===== src/rtl/la_ctrl_pkg.sv =====
// ---------------------------------------------------------------------------
// la_ctrl_pkg
// Shared types and widths for the logic-analyzer input demultiplexer.
//   LA_WIDTH          width of one LA data word / one team slice
//   SEL_WIDTH         width of a team selector
//   la_demux_state_t  ROUTE (live data to one team) / GUARD (all slices zero)
//   la_sel_t          team selector
//   la_word_t         one LA data word
// ---------------------------------------------------------------------------
package la_ctrl_pkg;

  localparam int LA_WIDTH  = 128;
  localparam int SEL_WIDTH = 4;

  typedef enum logic {
    ROUTE = 1'b0,
    GUARD = 1'b1
  } la_demux_state_t;

  typedef logic [SEL_WIDTH-1:0] la_sel_t;
  typedef logic [LA_WIDTH-1:0]  la_word_t;

endpackage


===== src/rtl/la_input_demux_if.sv =====
// ---------------------------------------------------------------------------
// la_input_demux_if
// Bundles the host LA inputs and the per-team fan-out of la_input_demux.
//   la_sel                   requested team index (raw, unqualified)
//   la_data_in               LA data word from the host
//   la_oenb                  per-bit host enable; 1 forces that bit to 0
//   designs_la_data_in_flat  slice i = bits [i*LA_WIDTH +: LA_WIDTH]
//   active_sel               team currently routed
//   switching                high while the guard window is active
// Modports: master = host side (drives LA inputs), slave = demux.
// ---------------------------------------------------------------------------
interface la_input_demux_if #(
  parameter int NUM_TEAMS = 12
) ();
  import la_ctrl_pkg::*;

  la_sel_t                              la_sel;
  la_word_t                             la_data_in;
  la_word_t                             la_oenb;
  logic [LA_WIDTH*(NUM_TEAMS+1)-1:0]    designs_la_data_in_flat;
  la_sel_t                              active_sel;
  logic                                 switching;

  modport master (
    output la_sel, la_data_in, la_oenb,
    input  designs_la_data_in_flat, active_sel, switching
  );

  modport slave (
    input  la_sel, la_data_in, la_oenb,
    output designs_la_data_in_flat, active_sel, switching
  );

endinterface


===== src/rtl/la_sel_debounce.sv =====
// ---------------------------------------------------------------------------
// la_sel_debounce
// Qualifies the raw la_sel: a value must be sampled STABLE_CYCLES times in a
// row, be a valid team index and differ from the current target before it is
// accepted.
//   clk, nrst        clock, asynchronous active-low reset
//   la_sel_i         raw selector sample
//   target_i         selection the demux is heading to (pending or active)
//   accept_pulse_o   high for the cycle in which a new selection is accepted
//   accepted_sel_o   the selection being accepted
// ---------------------------------------------------------------------------
module la_sel_debounce
  import la_ctrl_pkg::*;
#(
  parameter int STABLE_CYCLES = 3,
  parameter int NUM_TEAMS     = 12
) (
  input  logic    clk,
  input  logic    nrst,
  input  la_sel_t la_sel_i,
  input  la_sel_t target_i,
  output logic    accept_pulse_o,
  output la_sel_t accepted_sel_o
);

  localparam int               CNT_W   = $clog2(STABLE_CYCLES + 1);
  localparam logic [CNT_W-1:0] CNT_MAX = CNT_W'(STABLE_CYCLES);
  localparam la_sel_t          MAX_SEL = la_sel_t'(NUM_TEAMS);

  la_sel_t          cand_q, cand_d;
  logic [CNT_W-1:0] cnt_q, cnt_d;

  // NOTE: every signal written in an always_comb gets a default first, so no
  // path through the block can leave it unassigned and infer a latch.
  always_comb begin
    cand_d = cand_q;
    cnt_d  = cnt_q;
    if (la_sel_i != cand_q) begin
      cand_d = la_sel_i;
      cnt_d  = CNT_W'(1);
    end else if (cnt_q != CNT_MAX) begin
      cnt_d = cnt_q + CNT_W'(1);
    end
  end

  // Acceptance is evaluated on the post-sample state. It stays asserted while a
  // qualified, valid candidate differs from the target, so a candidate that
  // loses to a guard expiry is picked up again on the next cycle.
  assign accept_pulse_o = (cnt_d == CNT_MAX) && (cand_d <= MAX_SEL) && (cand_d != target_i);
  assign accepted_sel_o = cand_d;

  // NOTE: sequential state is updated with non-blocking assignments only, so
  // every flop samples the pre-edge value of every other flop.
  always_ff @(posedge clk or negedge nrst) begin
    if (!nrst) begin
      cand_q <= '0;
      cnt_q  <= '0;
    end else begin
      cand_q <= cand_d;
      cnt_q  <= cnt_d;
    end
  end

endmodule


===== src/rtl/la_input_demux.sv =====
// ---------------------------------------------------------------------------
// la_input_demux
// Routes the host LA input bus to exactly one team slice. Selection changes
// are debounced, then all slices are held at zero for GUARD_CYCLES before the
// new team goes live, so two teams never see live data in the same cycle.
//   clk, nrst   clock, asynchronous active-low reset
//   bus         la_input_demux_if.slave: la_sel, la_data_in, la_oenb in;
//               designs_la_data_in_flat, active_sel, switching out
// All outputs come straight from flops.
// ---------------------------------------------------------------------------
module la_input_demux
  import la_ctrl_pkg::*;
#(
  parameter int NUM_TEAMS     = 12,
  parameter int STABLE_CYCLES = 3,
  parameter int GUARD_CYCLES  = 4
) (
  input  logic             clk,
  input  logic             nrst,
  la_input_demux_if.slave  bus
);

  localparam int                NUM_SLICES = NUM_TEAMS + 1;
  localparam int                FLAT_W     = LA_WIDTH * NUM_SLICES;
  localparam int                GCNT_W     = $clog2(GUARD_CYCLES + 1);
  localparam logic [GCNT_W-1:0] GCNT_LAST  = GCNT_W'(GUARD_CYCLES - 1);

  la_demux_state_t   state_q, state_d;
  la_sel_t           active_q, active_d;
  la_sel_t           pending_q, pending_d;
  logic [GCNT_W-1:0] gcnt_q, gcnt_d;
  logic              switching_q, switching_d;
  logic [FLAT_W-1:0] flat_q, flat_d;

  la_sel_t           target;
  logic              accept;
  la_sel_t           accepted_sel;

  // While guarding, a further change is compared against the pending team,
  // not the one that was routed before the switchover started.
  assign target = (state_q == GUARD) ? pending_q : active_q;

  la_sel_debounce #(
    .STABLE_CYCLES (STABLE_CYCLES),
    .NUM_TEAMS     (NUM_TEAMS)
  ) u_debounce (
    .clk            (clk),
    .nrst           (nrst),
    .la_sel_i       (bus.la_sel),
    .target_i       (target),
    .accept_pulse_o (accept),
    .accepted_sel_o (accepted_sel)
  );

  always_comb begin
    state_d     = state_q;
    active_d    = active_q;
    pending_d   = pending_q;
    gcnt_d      = gcnt_q;
    switching_d = switching_q;
    unique case (state_q)
      ROUTE: begin
        if (accept) begin
          state_d     = GUARD;
          pending_d   = accepted_sel;
          gcnt_d      = '0;
          switching_d = 1'b1;
        end
      end
      GUARD: begin
        // Expiry takes priority over a simultaneous acceptance.
        if (gcnt_q == GCNT_LAST) begin
          state_d     = ROUTE;
          active_d    = pending_q;
          switching_d = 1'b0;
        end else if (accept) begin
          pending_d = accepted_sel;
          gcnt_d    = '0;
        end else begin
          gcnt_d = gcnt_q + GCNT_W'(1);
        end
      end
      default: state_d = ROUTE;
    endcase
  end

  // Live data only flows while routing and not leaving ROUTE this cycle; the
  // first live word for a new team therefore lands one edge after expiry.
  always_comb begin
    flat_d = '0;
    if ((state_q == ROUTE) && !accept) begin
      for (int i = 0; i < NUM_SLICES; i++) begin
        if (active_q == la_sel_t'(i)) begin
          flat_d[i*LA_WIDTH +: LA_WIDTH] = bus.la_data_in & ~bus.la_oenb;
        end
      end
    end
  end

  // NOTE: the wide slice register is a set of output flops, not a storage
  // array, so it is reset like any other state to guarantee zero on all slices.
  always_ff @(posedge clk or negedge nrst) begin
    if (!nrst) begin
      state_q     <= ROUTE;
      active_q    <= '0;
      pending_q   <= '0;
      gcnt_q      <= '0;
      switching_q <= 1'b0;
      flat_q      <= '0;
    end else begin
      state_q     <= state_d;
      active_q    <= active_d;
      pending_q   <= pending_d;
      gcnt_q      <= gcnt_d;
      switching_q <= switching_d;
      flat_q      <= flat_d;
    end
  end

  assign bus.designs_la_data_in_flat = flat_q;
  assign bus.active_sel              = active_q;
  assign bus.switching               = switching_q;

endmodule

===== src/flat_wrapper.sv =====
// flat-port wrapper written by rule: the top's interface ports become plain ports
module la_input_demux_flat import la_ctrl_pkg::*;
#(
  parameter int NUM_TEAMS     = 12,
  parameter int STABLE_CYCLES = 3,
  parameter int GUARD_CYCLES  = 4
)
  (clk, nrst, bus_la_sel, bus_la_data_in, bus_la_oenb, bus_designs_la_data_in_flat, bus_active_sel, bus_switching);
  la_input_demux_if #(.NUM_TEAMS(NUM_TEAMS)) bus_i ();
  input  logic clk;
  input  logic nrst;
  input wire logic [$bits(bus_i.la_sel)-1:0] bus_la_sel;
  input wire logic [$bits(bus_i.la_data_in)-1:0] bus_la_data_in;
  input wire logic [$bits(bus_i.la_oenb)-1:0] bus_la_oenb;
  output wire logic [$bits(bus_i.designs_la_data_in_flat)-1:0] bus_designs_la_data_in_flat;
  output wire logic [$bits(bus_i.active_sel)-1:0] bus_active_sel;
  output wire logic [$bits(bus_i.switching)-1:0] bus_switching;
  assign bus_i.la_sel = bus_la_sel;
  assign bus_i.la_data_in = bus_la_data_in;
  assign bus_i.la_oenb = bus_la_oenb;
  assign bus_designs_la_data_in_flat = bus_i.designs_la_data_in_flat;
  assign bus_active_sel = bus_i.active_sel;
  assign bus_switching = bus_i.switching;
  la_input_demux #(.NUM_TEAMS(NUM_TEAMS), .STABLE_CYCLES(STABLE_CYCLES), .GUARD_CYCLES(GUARD_CYCLES)) u_core (.clk(clk), .nrst(nrst), .bus(bus_i));
endmodule

===== config.mk =====
export PLATFORM = asap7
export DESIGN_NAME = la_input_demux_flat
export DESIGN_NICKNAME = d
export VERILOG_FILES = /design/src/rtl/la_ctrl_pkg.sv /design/src/rtl/la_input_demux_if.sv /design/src/rtl/la_sel_debounce.sv /design/src/rtl/la_input_demux.sv /design/src/flat_wrapper.sv
export SDC_FILE = /design/constraint.sdc
export NUM_CORES = 2
export LEC_CHECK = 0
export BUFFER_PORTS_ARGS = -buffer_cell BUFx2_ASAP7_75t_R
export CORE_AREA = 1.2 1.2 64.7 64.9
export CORNER = WC
export DETAILED_ROUTE_END_ITERATION = 7
export DIE_AREA = 0 0 65.9 66.1
export PLACE_DENSITY = 0.5
export RECOVER_POWER = 25
export SYNTH_ARGS = -nofsm -noshare
export SYNTH_HDL_FRONTEND = slang
export SYNTH_HIERARCHICAL = 1
export SYNTH_MINIMUM_KEEP_SIZE = 0
export SYNTH_SLANG_ARGS = --single-unit

===== constraint.sdc =====
# times in ps, capacitances in fF
create_clock -name clk -period 650 [get_ports clk]
set_input_delay 65 -clock clk [delete_from_list [all_inputs] [get_ports clk]]
set_output_delay 65 -clock clk [all_outputs]
set_load 3 [all_outputs]

==> impl_metrics.json <==
{
  "status": "complete, but fails checks",
  "violations": "max-slew violations, negative setup slack",
  "die_y_um": 66.1,
  "diodes": 0,
  "synthTopCellsByArea": "DFFASRHQNx1 (68%), AND2x2 (12%), INVx1 (8.4%)",
  "final.min_clock_period_ps": 656,
  "drtIter0Drc": 1692,
  "place.gp.congestion": 0.593,
  "synth_most_common_cell": "INVx1",
  "grt_pass1_wl_um": 48300,
  "final_nets": 10100,
  "drv_cap": 0,
  "grt_max_degree": 86,
  "fillers": 18700,
  "synth_xor_area_share_pct": 0.160,
  "wl_um": 36700,
  "path_cells": "BUFx6f > NAND2x1 > OA21x2 > XNOR2x2 > AND4x1 > NOR3x1 > INVx4 > AND2x4 > BUFx6f > BUFx12f > AND3x1 > BUFx6f > AND2x2",
  "ios": 1931,
  "tightest_slew_ps": 612,
  "critPathTopFamily": "simple AND/OR/NAND/NOR gates",
  "cts_tree": "done",
  "slew_headroom_pct": -91.3,
  "fp-row-count": 235,
  "vias_per_cell": 6.33,
  "cts_buffers": 102,
  "critPathBufInv": 5,
  "crit_required_ps": 779,
  "synth_comb_area_leader": "simple AND/OR/NAND/NOR gates",
  "async_flop_share_pct": 100,
  "setup-tns-final_ps": -31.2,
  "overflow": 0,
  "vias": 67300,
  "setup_slack_ps": -5.55,
  "initial_core_util_pct": 23.4,
  "regToRegSetupSlack_ps": -6,
  "htreeDepth": 3,
  "die_x_um": 65.9,
  "path_class": "reg2reg",
  "synthFlopType": "DFFASRHQNx1",
  "synth_top_cells_by_count": "INVx1 (1800), DFFASRHQNx1 (1683), AND2x2 (1303)",
  "ys_seq_area_share_pct": 67.8,
  "syn_area_um2": 941,
  "avgSynthCellArea_um2": 0.165,
  "arrival_ps": 784,
  "setup_violations": 10,
  "worstSkewPairLatency_ps": 163,
  "whs_path_depth": 4,
  "synthSimpleGateAreaFrac_pct": 19.5,
  "path_clk_slew_ps": 22,
  "clock_path_buffers": 4,
  "min_to": "u_core/bus.designs_la_data_in_flat[1482]",
  "leakage_nw": 15700,
  "skew_ps": 13.1,
  "yosys.area_share.adder_pct": 0,
  "peakVddDrop_mv": 2.17,
  "cp-start-kind": "register",
  "portBuffers": 1930,
  "worst_path_max_delay_cell": "DFFASRHQNx1",
  "synth_area_leader_cell": "DFFASRHQNx1",
  "max_freq_mhz": 1530,
  "ys_ff_latch": 1683,
  "rr_worst_depth": 13,
  "yosys_warnings": 34,
  "dr.pass1.iters": 5,
  "synthDistinctLibCells": 31,
  "worstHoldStart": "bus_la_data_in[74]",
  "drcViolationCount": 0,
  "r2r-end": "u_core/bus.designs_la_data_in_flat[1584]",
  "grt_pass1_vias": 60300,
  "finalCritPeriodShare_pct": 101,
  "die_area_um2": 4360,
  "hold_violations": 0,
  "final_util_pct": 31.4,
  "critPathMaxStageDelay_ps": 92,
  "slew_violations": 574,
  "grt_usage_pct": 9.70,
  "syn_inst": 5688,
  "cp-end-kind": "register",
  "ant_nets": 0,
  "root_buffer": "BUFx16f",
  "synthToLayoutAreaGrowth_pct": 34.5,
  "synth_compound_area_share_pct": 0.231,
  "r2r-start": "u_core/state_q",
  "synth_top_area_share_pct": 67.8,
  "final_layout_size_suffix_gt1_share_pct": 47.3,
  "multi_input_area_um2": 192,
  "coreArea_um2": 4030,
  "hold_class": "in2reg",
  "area.sequential_um2": 638,
  "cts_sinks": 1683,
  "crit_path_frequent_cell": "BUFx6f",
  "dpl.hpwl_um": 28600,
  "rsz0062_at_grt": "yes",
  "p_per_area_nw_per_um2": 4270,
  "wl_per_cell_um": 3.45,
  "worstPathMaxFanout": 18
}
[per-layer routing]
metal	global-route usage, %	wire, um	vias to the layer above
M7	0	0	-
M6	0	0	0
M5	2.32	1680	6
M4	4.26	4420	1308
M3	19.7	17500	5422
M2	21.2	13100	38800
M1	-	-	21800
[logic make-up after synthesis]
logic type / after synthesis
AOI/OAI and AO/OA: 20
and+or+nand+nor: 1834
DFF: 1683
other: 2
buffers and inverters: 2140
xor gates and xnor gates: 9
[where the power goes]
part / switching, W / total [W] / leakage (nW) / internal (W)
clock network: 0.000883 / 0.00226 / 1160 / 0.00138
logic: 0.000940 / 0.00146 / 11500 / 0.000513
registers: 0.0000509 / 0.00168 / 3060 / 0.00162
total: 0.00187 / 0.00540 / 15700 / 0.00352
[sequential cells by signal, indices dropped and copies added, names as in the netlist]
signal / flops
u_core/bus.designs_la_data_in_flat: 1664
u_core/bus.active_sel: 4
u_core/pending_q: 4
u_core/u_debounce/cand_q: 4
u_core/gcnt_q: 3
u_core/u_debounce/cnt_q: 2
u_core/bus.switching: 1
u_core/state_q: 1
[metrics by stage]
| step | worst slack, ps | hold WS, ps | instances | area [um2] | power [W] |
|---|---|---|---|---|---|
| after floorplan | 26.4 | 36.8 | 7369 | 1010 | 0.00261 |
| after detailed placement | -7.16 | 85.4 | 9961 | 1170 | 0.00312 |
| after CTS | -0.0273 | 0.185 | 10600 | 1260 | 0.00541 |
| final | -5.55 | 20.8 | 10600 | 1270 | 0.00540 |
| after global placement | -10.6 | 82.6 | 9961 | 1170 | 0.00312 |
| after global routing | -36.2 | 8.44 | 10600 | 1270 | 0.00557 |
[worst max path at each step]
stage,from,end,cells past startpoint
3_5_place_dp,u_core/state_q,u_core/bus.designs_la_data_in_flat[763],12
2_1_floorplan,u_core/state_q,u_core/bus.designs_la_data_in_flat[1536],13
5_1_grt,u_core/state_q,u_core/bus.designs_la_data_in_flat[851],11
4_1_cts,u_core/state_q,u_core/bus.designs_la_data_in_flat[1628],11
6_report,u_core/state_q,u_core/bus.designs_la_data_in_flat[1584],13
3_3_place_gp,u_core/state_q,u_core/bus.designs_la_data_in_flat[1537],13
[what timing repair did]
item | 4_1_cts | 5_1_grt
gates resized for setup | 10 | 58
setup buffers | 0 | 5
hold buffers | 500 | 0
hold endpoints to repair | 1822 | 0
pin swaps | 0 | 9
gates cloned | 0 | 0
setup endpoints to repair | 384 | 926
[placed cells by master (no fill, tap or decap), types with 2 or more instances in the layout]
| master | Yosys | final |
|---|---|---|
| BUFx24 | 0 | 94 |
| OA21x2 | 10 | 10 |
| INVx3 | 0 | 11 |
| BUFx6f | 115 | 90 |
| AND3x2 | 110 | 65 |
| AND2x2 | 1303 | 1301 |
| NAND2x1 | 9 | 9 |
| INVx4 | 3 | 7 |
| INVx8 | 2 | 5 |
| OA211x2 | 2 | 2 |
| BUFx8 | 1 | 21 |
| BUFx2 | 140 | 2591 |
| BUFx3 | 64 | 26 |
| BUFx5 | 1 | 26 |
| XNOR2x1 | 4 | 4 |
| NOR2x1 | 4 | 4 |
| DFFASRHQNx1 | 1683 | 1683 |
| AND3x1 | 31 | 31 |
| INVx5 | 0 | 3 |
| BUFx10 | 0 | 7 |
| INVx1 | 1800 | 1800 |
| AND4x1 | 5 | 5 |
| AO21x1 | 5 | 5 |
| AND3x4 | 0 | 45 |
| OR2x2 | 2 | 2 |
| AND2x4 | 365 | 367 |
| XNOR2x2 | 4 | 4 |
| BUFx16f | 0 | 9 |
| TIEHIx1 | 2 | 1683 |
| OR3x1 | 3 | 3 |
| CKINVDCx16 | 0 | 3 |
| BUFx12f | 14 | 8 |
[cell type report]
cell class | count | area share (%)
Sequential cell | 1683 | 50.4
Tap cell | 707 | 1.63
Multi-Input combinational cell | 1863 | 15.2
Clock inverter | 27 | 0.316
Inverter | 1805 | 6.26
Clock buffer | 148 | 3.98
Timing Repair Buffer | 2725 | 16.5
Tie cell | 1683 | 5.81
[tightest hold or removal path, delay by kind of cell]
| family | cells | cell delay (ps) |
|---|---|---|
| simple gates | 2 | 88 |
| buf+inv | 2 | 55 |
(Power assumes the default switching activity.)
